### src/rtl/muldiv_hilo_unit.sv
// Multicycle MULT/MULTU/DIV/DIVU unit with architectural HI/LO registers and MT/MF moves.
// Optional MULDIV_FAST_MUL_EN: single-cycle combinational multiply; divide stays iterative.
module muldiv_hilo_unit #(
   parameter int WIDTH = 32
) (
   input  logic             clk,
   input  logic             rst_n,
   input  logic             start,
   input  logic             mul0_div1_sel,
   input  logic             is_unsigned,
   input  logic             hilo_mov_op,
   input  logic             hi0_lo1_sel,
   input  logic             mt_sel,
   input  logic [WIDTH-1:0] rs_val,
   input  logic [WIDTH-1:0] rt_val,
   output logic             busy,
   output logic             stall,
   output logic             done,
   output logic [WIDTH-1:0] hilo_rd
);

   localparam int CNT_W = $clog2(WIDTH) + 1;

   typedef enum logic [1:0] {
      S_IDLE = 2'd0,
      S_MUL  = 2'd1,
      S_DIV  = 2'd2,
      S_FIX  = 2'd3
   } state_t;

   state_t             state, state_nxt;
   logic [CNT_W-1:0]   count;
   logic [2*WIDTH-1:0] acc;
   logic [WIDTH-1:0]   opnd;
   logic [WIDTH-1:0]   rs_raw;
   logic [WIDTH-1:0]   hi, lo;
   logic               is_div, neg_q, neg_r, div_zero, done_q;

   logic               rs_neg, rt_neg, last_iter, div_ok;
   logic [WIDTH-1:0]   rs_mag, rt_mag, quo, rem;
   logic [WIDTH:0]     div_shift, div_diff;
   logic [2*WIDTH-1:0] prod;

   assign rs_neg    = !is_unsigned && rs_val[WIDTH-1];
   assign rt_neg    = !is_unsigned && rt_val[WIDTH-1];
   assign rs_mag    = rs_neg ? -rs_val : rs_val;
   assign rt_mag    = rt_neg ? -rt_val : rt_val;
   assign last_iter = (count == CNT_W'(WIDTH - 1));

   // Restoring step: acc holds {partial remainder, dividend bits still to shift in / quotient}.
   assign div_shift = acc[2*WIDTH-1:WIDTH-1];
   assign div_diff  = div_shift - {1'b0, opnd};
   assign div_ok    = !div_diff[WIDTH];

   assign quo  = acc[WIDTH-1:0];
   assign rem  = acc[2*WIDTH-1:WIDTH];
   assign prod = neg_q ? -acc : acc;

`ifndef MULDIV_FAST_MUL_EN
   // Shift-add step: acc holds {partial product high half, remaining multiplier bits}.
   logic [WIDTH:0] mul_sum;
   assign mul_sum = {1'b0, acc[2*WIDTH-1:WIDTH]} + (acc[0] ? {1'b0, opnd} : '0);
`endif

   always_ff @(posedge clk or negedge rst_n) begin
      if (!rst_n) state <= S_IDLE;
      else        state <= state_nxt;
   end

   always_comb begin
      state_nxt = state;
      case (state)
         S_IDLE: begin
            if (start) begin
`ifdef MULDIV_FAST_MUL_EN
               state_nxt = mul0_div1_sel ? S_DIV : S_FIX;
`else
               state_nxt = mul0_div1_sel ? S_DIV : S_MUL;
`endif
            end
         end
         S_MUL, S_DIV: if (last_iter) state_nxt = S_FIX;
         S_FIX:        state_nxt = S_IDLE;
         default:      state_nxt = S_IDLE;
      endcase
   end

   always_ff @(posedge clk or negedge rst_n) begin
      if (!rst_n) begin
         count    <= '0;
         acc      <= '0;
         opnd     <= '0;
         rs_raw   <= '0;
         hi       <= '0;
         lo       <= '0;
         is_div   <= 1'b0;
         neg_q    <= 1'b0;
         neg_r    <= 1'b0;
         div_zero <= 1'b0;
         done_q   <= 1'b0;
      end else begin
         done_q <= 1'b0;
         case (state)
            S_IDLE: begin
               if (start) begin
                  count    <= '0;
                  is_div   <= mul0_div1_sel;
                  neg_q    <= rs_neg ^ rt_neg;
                  neg_r    <= rs_neg;
                  div_zero <= (rt_val == '0);
                  rs_raw   <= rs_val;
                  if (mul0_div1_sel) begin
                     opnd <= rt_mag;
                     acc  <= {{WIDTH{1'b0}}, rs_mag};
                  end else begin
                     opnd <= rs_mag;
`ifdef MULDIV_FAST_MUL_EN
                     acc  <= {{WIDTH{1'b0}}, rs_mag} * {{WIDTH{1'b0}}, rt_mag};
`else
                     acc  <= {{WIDTH{1'b0}}, rt_mag};
`endif
                  end
               end else if (hilo_mov_op && mt_sel) begin
                  // Illegal start+move decode lands in the branch above, dropping the write.
                  if (hi0_lo1_sel) lo <= rs_val;
                  else             hi <= rs_val;
               end
            end
`ifndef MULDIV_FAST_MUL_EN
            S_MUL: begin
               acc   <= {mul_sum, acc[WIDTH-1:1]};
               count <= count + 1'b1;
            end
`endif
            S_DIV: begin
               acc   <= {(div_ok ? div_diff[WIDTH-1:0] : div_shift[WIDTH-1:0]),
                         acc[WIDTH-2:0], div_ok};
               count <= count + 1'b1;
            end
            S_FIX: begin
               done_q <= 1'b1;
               if (!is_div) begin
                  {hi, lo} <= prod;
               end else if (div_zero) begin
                  hi <= rs_raw;
                  lo <= '1;
               end else begin
                  lo <= neg_q ? -quo : quo;
                  hi <= neg_r ? -rem : rem;
               end
            end
            default: ;
         endcase
      end
   end

   assign busy    = (state != S_IDLE);
   assign stall   = busy && (start || hilo_mov_op);
   assign done    = done_q;
   assign hilo_rd = hi0_lo1_sel ? lo : hi;

endmodule

### config.mk
export PLATFORM = ihp-sg13g2
export DESIGN_NAME = muldiv_hilo_unit
export DESIGN_NICKNAME = d
export VERILOG_FILES = /design/src/rtl/muldiv_hilo_unit.sv
export SDC_FILE = /design/constraint.sdc
export NUM_CORES = 1
export LEC_CHECK = 0
export BUFFER_PORTS_ARGS = -buffer_cell sg13g2_buf_2
export CORE_MARGIN = 25
export CORE_UTILIZATION = 33
export DETAILED_ROUTE_END_ITERATION = 16
export SYNTH_ARGS = -nofsm -noshare
export SYNTH_HDL_FRONTEND = slang
export SYNTH_SLANG_ARGS = --single-unit
### constraint.sdc
create_clock -name clk -period 3.7 [get_ports clk]
set_input_delay 0.925 -clock clk [delete_from_list [all_inputs] [get_ports clk]]
set_output_delay 0.925 -clock clk [all_outputs]
set_load 0.01 [all_outputs]
### Yosys cells after proc, flatten, opt, wreduce, memory -nomap -nowiden

Cells that the tools add are included.

* latch bits: 0
* memories: 0
* RAM bits: 0
* logic and storage cells: 82
* input bits: 72
* output and inout port bits: 35
* register bits: 205
* ROM bits: 0

* equal/unequal tests: 10
* shift-type cells: 0
* mux-type cells: 31
* $mul: 0
* divide/modulo/power cells: 0
* $lt $le $gt $ge: 0
* reduce and logical (&&, ||, !) cells: 20
* add/subtract/negate cells: 8
* bitwise gates (word level): 1

Operators with widths (count)
* $mux W32: 19
* $pmux W64 S3: 1
* $mux W64: 2
* $neg A32 Y32: 4
* $pmux W32 S2: 2
* $neg A64 Y64: 1
* $add A32 B32 Y33: 1
* $sub A33 B32 Y33: 1
* $logic_not A32 Y1: 1
* $pmux W6 S2: 1
* $ne A2 B2 Y1 const B: 5
* $reduce_and A2 Y1: 4
* $reduce_and A4 Y1: 2
* $add A6 B1 Y6 const B: 1
* $eq A6 B5 Y1 const B: 1
* $mux W2: 3
* $mux W6: 1
* $pmux W2 S3: 1
* $reduce_bool A2 Y1: 3
* $eq A2 B2 Y1 const B: 2
* $logic_and A1 B1 Y1: 4
* $reduce_bool A3 Y1: 1
* $eq A2 B1 Y1 const B: 1
* $logic_not A1 Y1: 2
* other kinds (6): 6

### Longest topological paths before layout

Gate-level depths: netlist (run 1).

* word-level depth: 6
* depth in mapped cells: 24
* depth with buffers taken out: 17

### Least setup slack after synthesis (run 1)

No wires, ideal clock.

* kind: in2reg
* start point: in rs_val[1]
* end point: reg acc[31]
* stages on the path: 21
* data required time: 3.571 ns
* path slack: 0.356 ns
* data arrival time: 3.215 ns
* cell sequence: buf_4 > or4_1 > buf_2 > nor4_2 > nand3b_1 > buf_4 > nor4_2 > nand4_1 > or3_1 > buf_2 > nor4_2 > nor2b_1 > nor2b_2 > nand2b_2 > nor3_2 > nand2b_1 > nor3_1 > o21ai_1 > o21ai_1 > a221oi_1 > o21ai_1

* cells in the longest elaborated chain, start to end: 5

Ends and longest elaborated chain
* start: declaration: line 14 `input logic [WIDTH-1:0] rs_val,`
* $neg A32 Y32: line 46 `assign rs_mag = rs_neg ? -rs_val : rs_val;`
* $mux W32: line 46
* $mux W32: line 112 `if (mul0_div1_sel) begin`
* $mux W64: line 105 `if (start) begin`
* $pmux W64 S3: line 103 `case (state)`
* end signal: assignment: line 114 `acc <= {{WIDTH{1'b0}}, rs_mag};`
* end signal: assignment: line 120 `acc <= {{WIDTH{1'b0}}, rt_mag};`
* end signal: assignment: line 131 `acc <= {mul_sum, acc[WIDTH-1:1]};`
* end: declaration: line 33 `logic [2*WIDTH-1:0] acc;`

Every way passes these cells. The select of a mux whose other input is x is not followed.
A chain may end at the register's enable or synchronous reset.

### Final worst setup path (run 1)

Ends and elaborated chain as after synthesis.

==> flow_summary.json, run 1 <==
{
  "portBuffers": 106,
  "post-route-cell-area_mm2": 0.0342,
  "postPlaceCellArea_mm2": 0.0327,
  "p_total_mw": 13.9,
  "worstSetupEndpointType": "flip-flop",
  "metal2_usage_pct": 19.6,
  "yosysMostFrequentCell": "o21ai_1",
  "grt_pass1_wl_mm": 127,
  "first_pass_iters": 5,
  "tightest_slew_ns": 0.660,
  "ys_types": 39,
  "overflow": 0,
  "synth_common_cells": "294 x o21ai_1, 219 x buf_1, 218 x nand2_1, 209 x nor2_1, 205 x dfrbpq_1",
  "min_path_type": "reg -> reg",
  "antenna_found_initial": 0,
  "cap_violations": 0,
  "clkSinkCount": 205,
  "final_antenna_net_count": 0,
  "die_area_mm2": 0.132,
  "timing.slew.headroom_pct": 73.7,
  "slew_viol_final": 0,
  "drive_gt1_share_pct": 8.10,
  "fp.dieH_um": 363,
  "critPathMaxFanout": 6,
  "metal4_usage_pct": 0.669,
  "grt_max_degree": 9,
  "cts_htree_levels": 2,
  "leakagePower_nw": 4070,
  "ctsLongestPathBuffers": 3,
  "drv_fanout": 0,
  "area_delta_synth_final_pct": 6.04,
  "max_freq_mhz": 287,
  "critPathKind": "in -> reg",
  "synth-seq-cells": 205,
  "status": "finished clean",
  "wl_per_cell_um": 34.1,
  "dp_hpwl_mm": 69.3,
  "critPathArrivalTime_ns": 3.61,
  "fillCellCount": 6282,
  "slowest_delay_ns": 0.28,
  "drt_wl_total_mm": 85.8,
  "rsz0062_at_grt": "yes",
  "multi_input_area_mm2": 0.0190,
  "numCtsBuffers": 31,
  "clock_latency_ns": 0.26,
  "final-seq-area_mm2": 0.0100,
  "gp_congestion": 0.517,
  "std_cell_rows": 82,
  "cts_tree": "built",
  "setup_viol": 0,
  "required_ns": 3.83,
  "yosysWarningCount": 1,
  "min_period_over_period_pct": 94.0,
  "drt_iter0_markers": 1537,
  "avgViaCountPerCell": 7.11,
  "synth_flop_cell": "dfrbpq_1",
  "vias": 17900,
  "finalCriticalPeriod_ns": 3.48,
  "synth.largest_area_cell": "dfrbpq_1",
  "syn_inst": 2398,
  "grt_pass1_vias": 17200,
  "synth_area_mm2": 0.0323,
  "antenna_cells": 0,
  "path_cells": "buf_2, or4_1, nor4_2, nand3b_1, nor4_2, nand4_1, or3_1, nor4_2, nor2b_1, nor2b_2, nand2b_2, nor3_2, nand2b_1, nor3_1, o21ai_1, o21ai_1, a221oi_1, o21ai_1",
  "fin_nets": 2589,
  "skew_ns": 0.0121,
  "drc": 0,
  "hold_buffers": 0,
  "tapCellCount": 0,
  "synth.area.top_cells": "dfrbpq_1 31%, o21ai_1 8.3%, xnor2_1 7.6%",
  "grtUsagemetal3_pct": 13.2,
  "cpMaxStageDelayCell": "nand4_1",
  "die_w_um": 363,
  "ir_worst_vdd_mv": 8.43,
  "cts_root_buffer": "buf_16",
  "p_per_area_mw_per_mm2": 405,
  "synth_top_cell_area_share_pct": 31.1,
  "core_mm2": 0.0967,
  "grt_use_total_pct": 8.19,
  "post-route-util_pct": 35.4,
  "postSynthNetCount": 2470,
  "grt.busiest_layer": "Metal2",
  "io_pins": 107,
  "path_clk_slew_ns": 0.03,
  "ys_seq_area_share_pct": 31.1,
  "final_hold_viol_count": 0,
  "start_util_pct": 33.4,
  "start_kind": "input pin",
  "synth_area_per_cell_um2": 13.5
}
-- area by class of cell --
type | instances | area share (%)
multi-input cells | 1794 | 55.6
flip-flops and latches | 205 | 29.3
repair buffers | 392 | 9.10
clock buffers | 34 | 4.44
inverters | 93 | 1.55
-- repair_timing --
item,4_1_cts,5_1_grt
endpoints found under the setup margin,0,6
setup buffers,0,5
gates resized for setup,0,1
-- critical path, delay by kind of cell --
family          cells  cell delay (ns)
simple gates       13             2.15
compound gates      4             0.43
buf+inv             1             0.10
-- flip-flops by register name, summed over array words and instances, names as in the netlist --
register / count
div_zero: 1
hi: 32
count: 6
is_div: 1
rs_raw: 32
state: 2
neg_q: 1
neg_r: 1
acc: 64
lo: 32
done: 1
opnd: 32
-- path summary, 6_finish.rpt --
check	from	endpoint	slack (ns)	cells past startpoint
worst max-delay path	rs_val[1]	acc[31]	0.22	18
worst min-delay path	rs_raw[16]	rs_raw[16]	0.29	2
worst max register to register	acc[0]	acc[62]	0.24	20
worst min register to register	rs_raw[16]	rs_raw[16]	0.29	2
max in group asynchronous	rst_n	rs_raw[5]	1.69	5
min in group asynchronous	rst_n	lo[18]	0.93	1
-- power breakdown --
part	switching (mW)	internal [mW]	total (mW)
Combinational	3.96	2.74	6.70
Clock	0.704	1.32	2.02
Sequential	0.694	4.46	5.15
Total	5.36	8.52	13.9
-- cells by family after synthesis --
kind of cell / after synthesis / synth area share [%]
AND/OR/NAND/NOR: 791 / 21.3
AO/OA/AOI/OAI: 673 / 21.4
buffers and inverters: 399 / 9.96
XOR/XNOR: 225 / 10.1
flip-flops: 205 / 31.1
multiplexers: 105 / 6.09
-- cells in the final DEF (no fill, tap or decap), types with 33 or more instances in the layout --
master,count
nand3_1,43
a21oi_1,145
xor2_1,55
mux2_1,102
buf_16,33
a22oi_1,114
xnor2_1,170
buf_2,119
nor2_1,209
and2_1,34
nor2b_1,52
dfrbpq_1,205
nand2b_1,78
buf_1,268
o21ai_1,294
a221oi_1,91
inv_1,84
nand2_1,218
-- per-layer routing --
metal / share of wire (%) / routed length [um] / up-vias
Metal5: 0.094 / 81 / -
Metal4: 6.9 / 5890 / 10
Metal3: 45 / 38400 / 825
Metal2: 48 / 41500 / 8463
Metal1: - / - / 8609
-- through the flow --
step | worst slack (ns) | instances | hold WS [ns] | setup TNS (ns)
2_1_floorplan | 0.356 | 2398 | 0.264 | 0
5_1_grt | -0.0109 | 2518 | 0.302 | -0.0109
3_5_place_dp | 0.0344 | 2479 | 0.280 | 0
4_1_cts | 0.195 | 2513 | 0.287 | 0
6_report | 0.221 | 2518 | 0.289 | 0
3_3_place_gp | 0.0665 | 2479 | 0.277 | 0
Power figures use the tool's default switching activity.
==> run 2: changes to the inputs <==
- ABC_AREA: not set -> 1
- CORE_ASPECT_RATIO: not set -> 0.8
- TNS_END_PERCENT: not set -> 10
==> run 2 against run 1 <==
Net effect:
- the flow now finishes with violations (setup timing)
- clock skew fell by 0.0057 ns
- routed wire length rose by 1.8%
- synthesized cell count fell by 0.13%
- critical path depth rose by 33
- critical path type unchanged
- largest cell class unchanged
- highest routed layer unchanged
==> flow_summary.json, run 2 <==
{
  "cpMostUsedCell": "nor2_2",
  "drt_iter0_markers": 1375,
  "required_ns": 3.82,
  "critPathKind": "in -> reg",
  "timing.slew.headroom_pct": 74.2,
  "fin_nets": 2928,
  "rsz0062_at_grt": "yes",
  "grt_max_degree": 9,
  "avgViaCountPerCell": 6.61,
  "ys_seq_area_share_pct": 33.5,
  "clock_latency_ns": 0.26,
  "cts_htree_levels": 2,
  "std_cell_rows": 70,
  "first_pass_iters": 6,
  "final_cell_mix": "491 x buf_1, 269 x nand2_1, 231 x o21ai_1",
  "fp.dieH_um": 320,
  "grt_use_total_pct": 9.08,
  "drt_wl_total_mm": 87.4,
  "hold_buffers": 0,
  "fin_hold_ws_ns": 0.303,
  "io_pins": 107,
  "vias": 18900,
  "final_common_cell": "buf_1",
  "p_comb_share_pct": 48.3,
  "cpMaxStageDelayCell": "nand2b_1",
  "drv_fanout": 0,
  "overflow": 0,
  "antenna_cells": 0,
  "leakagePower_nw": 3550,
  "yosysWarningCount": 1,
  "tightest_slew_ns": 0.646,
  "p_int_mw": 8.46,
  "post-route-cell-area_mm2": 0.0351,
  "slew_viol_final": 0,
  "tapCellCount": 0,
  "max_freq_mhz": 244,
  "drc": 0,
  "start_util_pct": 33.7,
  "final_antenna_net_count": 0,
  "fin_cells": 2857,
  "synth_area_per_cell_um2": 12.5,
  "worstSetupEndpointType": "flip-flop",
  "gp_congestion": 0.512,
  "swShare_pct": 39.6,
  "syn_inst": 2395,
  "min_path_type": "reg -> reg",
  "die_area_mm2": 0.124,
  "numCtsBuffers": 31,
  "synth_top_cell_area_share_pct": 33.5,
  "die_w_um": 387,
  "top_register": "acc",
  "core_mm2": 0.0890,
  "synth_flop_cell": "dfrbpq_1",
  "skew_ns": 0.00645,
  "dp_slack_ns": -0.696,
  "critPathArrivalTime_ns": 4.23,
  "final_hold_viol_count": 0,
  "cap_violations": 0,
  "postPlaceCellArea_mm2": 0.0319,
  "synth_common_cells": "295 x nand2_1, 246 x a21oi_1, 231 x o21ai_1, 219 x inv_1",
  "postSynthNetCount": 2467,
  "ir_worst_vdd_mv": 12.2,
  "clkPwrFrac_pct": 14.7,
  "dp_hpwl_mm": 67.8,
  "synth_area_mm2": 0.0300,
  "cts_tree": "built",
  "wl_per_cell_um": 30.6,
  "synth.largest_area_cell": "dfrbpq_1",
  "pwr-share-seq_pct": 36.9,
  "ys_types": 33,
  "area_delta_synth_final_pct": 17.1,
  "critPathMaxFanout": 2,
  "ctsLongestPathBuffers": 3,
  "setup_viol": 33,
  "finalCriticalPeriod_ns": 4.10,
  "slowest_delay_ns": 0.16,
  "portBuffers": 106,
  "clkSinkCount": 205,
  "dp_cells": 2673,
  "synth.area.top_cells": "dfrbpq_1 33%, a21oi_1 7.4%, nand2_1 7.1%",
  "min_period_over_period_pct": 111,
  "cts_root_buffer": "buf_16",
  "status": "finished with violations",
  "path_clk_slew_ns": 0.02,
  "violations": "setup timing",
  "start_kind": "input pin",
  "p_per_area_mw_per_mm2": 399,
  "largest_reg_flops": 64,
  "drive_gt1_share_pct": 13.1,
  "antenna_found_initial": 0,
  "p_total_mw": 14.0,
  "setup_ws_ns": -0.401,
  "grt_pass1_vias": 18900,
  "p_sw_mw": 5.55,
  "grt_pass1_wl_mm": 134,
  "synth-seq-cells": 205,
  "yosysMostFrequentCell": "nand2_1"
}
-- run 2: cell count changes in the layout (fill, tap and decap cells not counted), moves of 59 or more --
cell	before	now
xnor2_1	170	111
o21ai_1	294	231
mux2_1	102	32
a21oi_1	145	220
buf_1	268	491
nand3_1	43	143
inv_1	84	199
-- run 2: power groups by stage --
stage / sequential (mW) / clock, mW / combinational, mW
floorplan: 4.72 / 0 / 4.80
global placement: 5.14 / 0 / 6.05
detailed placement: 5.17 / 0 / 6.23
CTS: 5.14 / 2.05 / 6.31
global route: 5.25 / 2.14 / 7.44
finish: 5.17 / 2.06 / 6.77
-- run 2: path summary, 6_finish.rpt --
kind / slack, ns / from / endpoint / depth (start not counted)
min in group asynchronous: 1.03 / rst_n / opnd[9] / 2
worst min register to register: 0.30 / rs_raw[20] / rs_raw[20] / 2
worst max register to register: -0.12 / acc[0] / hi[7] / 46
max in group asynchronous: 1.87 / rst_n / acc[56] / 4
worst max-delay path: -0.40 / rt_val[1] / acc[31] / 51
worst min-delay path: 0.30 / rs_raw[20] / rs_raw[20] / 2
-- run 2: per-stage QoR --
stage                     TNS, ns  util (%)
after floorplan                 0         -
after global placement      -7.77      35.8
after detailed placement    -8.93      35.8
after CTS                   -5.19      39.4
after global routing       -20.60      39.4
final                       -4.94      39.4
-- run 2: kinds of logic after synthesis --
logic type                share of synthesized area (%)
xor gates and xnor gates                           5.95
and+or+nand+nor                                    24.7
muxes                                              1.94
DFF                                                33.5
buffers and inverters                              11.6
AOI/OAI and AO/OA                                  22.4
-- run 2: area by class of cell --
class	count	area (um^2)
fillers	5705	53900
multi-input cells	1726	16800
flip-flops and latches	205	10100
repair buffers	632	5150
inverters	260	1570
clock buffers	34	1520
-- run 2: timing repair --
item | in CTS | in global routing
cloned | 0 | 0
endpoints found under the setup margin | 44 | 98
pin swaps | 34 | 58
resized for setup | 47 | 92
setup buffers | 210 | 24
-- run 2: critical path, delay by kind of cell --
kind,cells,cell delay (ns)
AND/OR/NAND/NOR,28,2.11
buffers and inverters,20,0.99
AO/OA/AOI/OAI,3,0.23
-- run 2: layer usage --
metal	wire (um)	up-vias	track usage [%]
Metal4	5280	20	0.877
Metal5	215	-	0.0304
Metal1	-	9110	-
Metal3	40900	795	15.4
Metal2	41000	8957	20.5
==> run 3: changes to the inputs <==
- CORE_UTILIZATION: 33 -> 35
- MAX_ROUTING_LAYER: not set -> Metal4
==> run 3 against run 2 <==
Net effect:
- the run still ends with setup timing unresolved
- power is 1.3% lower
- first-iteration DRC count is 19% lower
- combinational power is 2% lower
- clock power hardly changed
- cell count is 2.3% lower
- maximum frequency is 2.0% higher
- clock skew is 0.0064 ns higher
- cell area is 1.5% lower
- sequential power hardly changed
- critical path depth is 1 lower
- worst setup slack better by 0.079 ns
- critical path type unchanged
- critical endpoint unchanged
==> flow_summary.json, run 3 (synthesis results as in run 2) <==
{
  "status": "finished with violations",
  "violations": "setup timing",
  "die_area_mm2": 0.118,
  "tapCellCount": 0,
  "io_pins": 107,
  "die_w_um": 377,
  "p_per_area_mw_per_mm2": 400,
  "leakagePower_nw": 3250,
  "critPathArrivalTime_ns": 4.15,
  "antenna_found_initial": 0,
  "finalCriticalPeriod_ns": 4.02,
  "clkPwrFrac_pct": 14.9,
  "final-seq-area_mm2": 0.0100,
  "min_path_type": "reg -> reg",
  "cap_violations": 0,
  "dp_hpwl_mm": 66.5,
  "grt_pass1_wl_mm": 122,
  "multi_input_area_mm2": 0.0169,
  "hold_path_end": "rs_raw[20]",
  "critPathKind": "in -> reg",
  "final_cell_mix": "429 x buf_1, 248 x nand2_1, 231 x o21ai_1",
  "timing.rr.end": "hi[8]",
  "post-route-cell-area_mm2": 0.0346,
  "tightest_slew_ns": 0.665,
  "ctsLongestPathBuffers": 3,
  "area_delta_synth_final_pct": 15.3,
  "largest_reg_flops": 64,
  "cpMostUsedCell": "nor2_2",
  "grt_use_total_pct": 11.9,
  "fin_hold_ws_ns": 0.305,
  "vias": 18200,
  "core_mm2": 0.0839,
  "cpMaxStageDelayCell": "or2_1",
  "fillCellCount": 5342,
  "dp_slack_ns": -0.599,
  "wl_per_cell_um": 29.5,
  "start_kind": "input pin",
  "drt_iter0_markers": 1114,
  "cts_root_buffer": "buf_16",
  "skew_ns": 0.0128,
  "avgViaCountPerCell": 6.52,
  "std_cell_rows": 68,
  "slowest_delay_ns": 0.12,
  "final_common_cell": "buf_1",
  "crit_path_start": "rt_val[0]",
  "numCtsBuffers": 31,
  "wl_metal2_mm": 39.1,
  "required_ns": 3.83,
  "pwr-share-seq_pct": 37.2,
  "critPathMaxFanout": 2,
  "drc": 0,
  "rsz0062_at_grt": "yes",
  "metal3_length_mm": 38.8,
  "slew_viol_final": 0,
  "grt_max_degree": 9,
  "cts_htree_levels": 2,
  "r2r-start": "acc[0]",
  "drt_wl_total_mm": 82.2,
  "drive_gt1_share_pct": 13.6,
  "timing.slew.headroom_pct": 73.5,
  "fp.dieH_um": 312,
  "start_util_pct": 35.7,
  "swShare_pct": 39.3,
  "postPlaceCellArea_mm2": 0.0319,
  "p_comb_share_pct": 47.9,
  "overflow": 0,
  "hold_start": "rs_raw[20]",
  "drv_fanout": 0,
  "hold_buffers": 0,
  "min_period_over_period_pct": 109,
  "ir_worst_vdd_mv": 9.78,
  "fin_nets": 2861,
  "portBuffers": 106,
  "cts_tree": "built",
  "top_register": "acc",
  "antenna_cells": 0,
  "setup_viol": 35,
  "r2r_setup_slack_ns": -0.15,
  "gp_congestion": 0.649,
  "hold_path_depth": 2,
  "p_int_mw": 8.40,
  "max_freq_mhz": 249,
  "first_pass_iters": 5,
  "final_antenna_net_count": 0,
  "grt_pass1_vias": 17800,
  "r2r_cells": 44,
  "setup_ws_ns": -0.322,
  "path_clk_slew_ns": 0.03,
  "fin_setup_tns_ns": -3.55,
  "final_hold_viol_count": 0,
  "p_sw_mw": 5.43,
  "worstSetupEndpointType": "flip-flop",
  "clock_latency_ns": 0.27,
  "routed-wl-metal4_mm": 4.31,
  "clkSinkCount": 205
}
run 3: changes by cell type in the layout (fill, tap and decap cells not counted), sizes merged:
cell | before | now
buf | 666 | 599
run 3: per-stage QoR:
stage | total power, mW | std cells | utilization [%]
finish | 13.8 | 2790 | 41.2
floorplan | 9.52 | 2395 | -
detailed placement | 11.3 | 2678 | 38.0
global placement | 11.1 | 2678 | 38.0
global route | 14.7 | 2790 | 41.2
CTS | 13.4 | 2715 | 39.9
run 3: worst max-delay path by stage:
stage	slack [ns]	cells past startpoint	endpoint
after floorplan	0.03	48	acc[31]
after global placement	-0.65	50	acc[31]
after global routing	-0.55	50	acc[31]
after detailed placement	-0.60	50	acc[31]
after CTS	-0.22	50	acc[31]
final	-0.32	50	acc[31]
run 3: layout make-up:
type | instances | area share [%]
timing repair buffer | 565 | 13.2
clock buffer | 34 | 4.40
sequential | 205 | 29.1
multi-input combinational | 1726 | 48.8
inverter | 260 | 4.51
run 3: repair_timing:
item                       in CTS  in global routing
setup buffers                   3                 76
setup endpoints to repair      20                 84
resized for setup              10                136
pin swaps                       4                 41
gates cloned                    0                  0
run 3: power by group through the flow:
stage	Combinational, mW	Clock [mW]	Sequential, mW
2_1_floorplan	4.80	0	4.72
3_3_place_gp	5.99	0	5.13
4_1_cts	6.19	2.05	5.13
6_report	6.63	2.06	5.15
3_5_place_dp	6.14	0	5.15
5_1_grt	7.29	2.13	5.23
run 3: per-layer routing:
| layer | vias to the layer above | share of wire [%] | global-route usage [%] |
|---|---|---|---|
| Metal5 | - | 0 | - |
| Metal3 | 670 | 47 | 15.2 |
| Metal4 | 0 | 5.2 | 0.428 |
| Metal1 | 8988 | - | - |
| Metal2 | 8523 | 48 | 19.3 |
run 3: critical path, delay by kind of cell:
kind            cells  cell delay (ns)
simple gates       28             2.06
buf+inv            19             0.87
compound gates      3             0.27
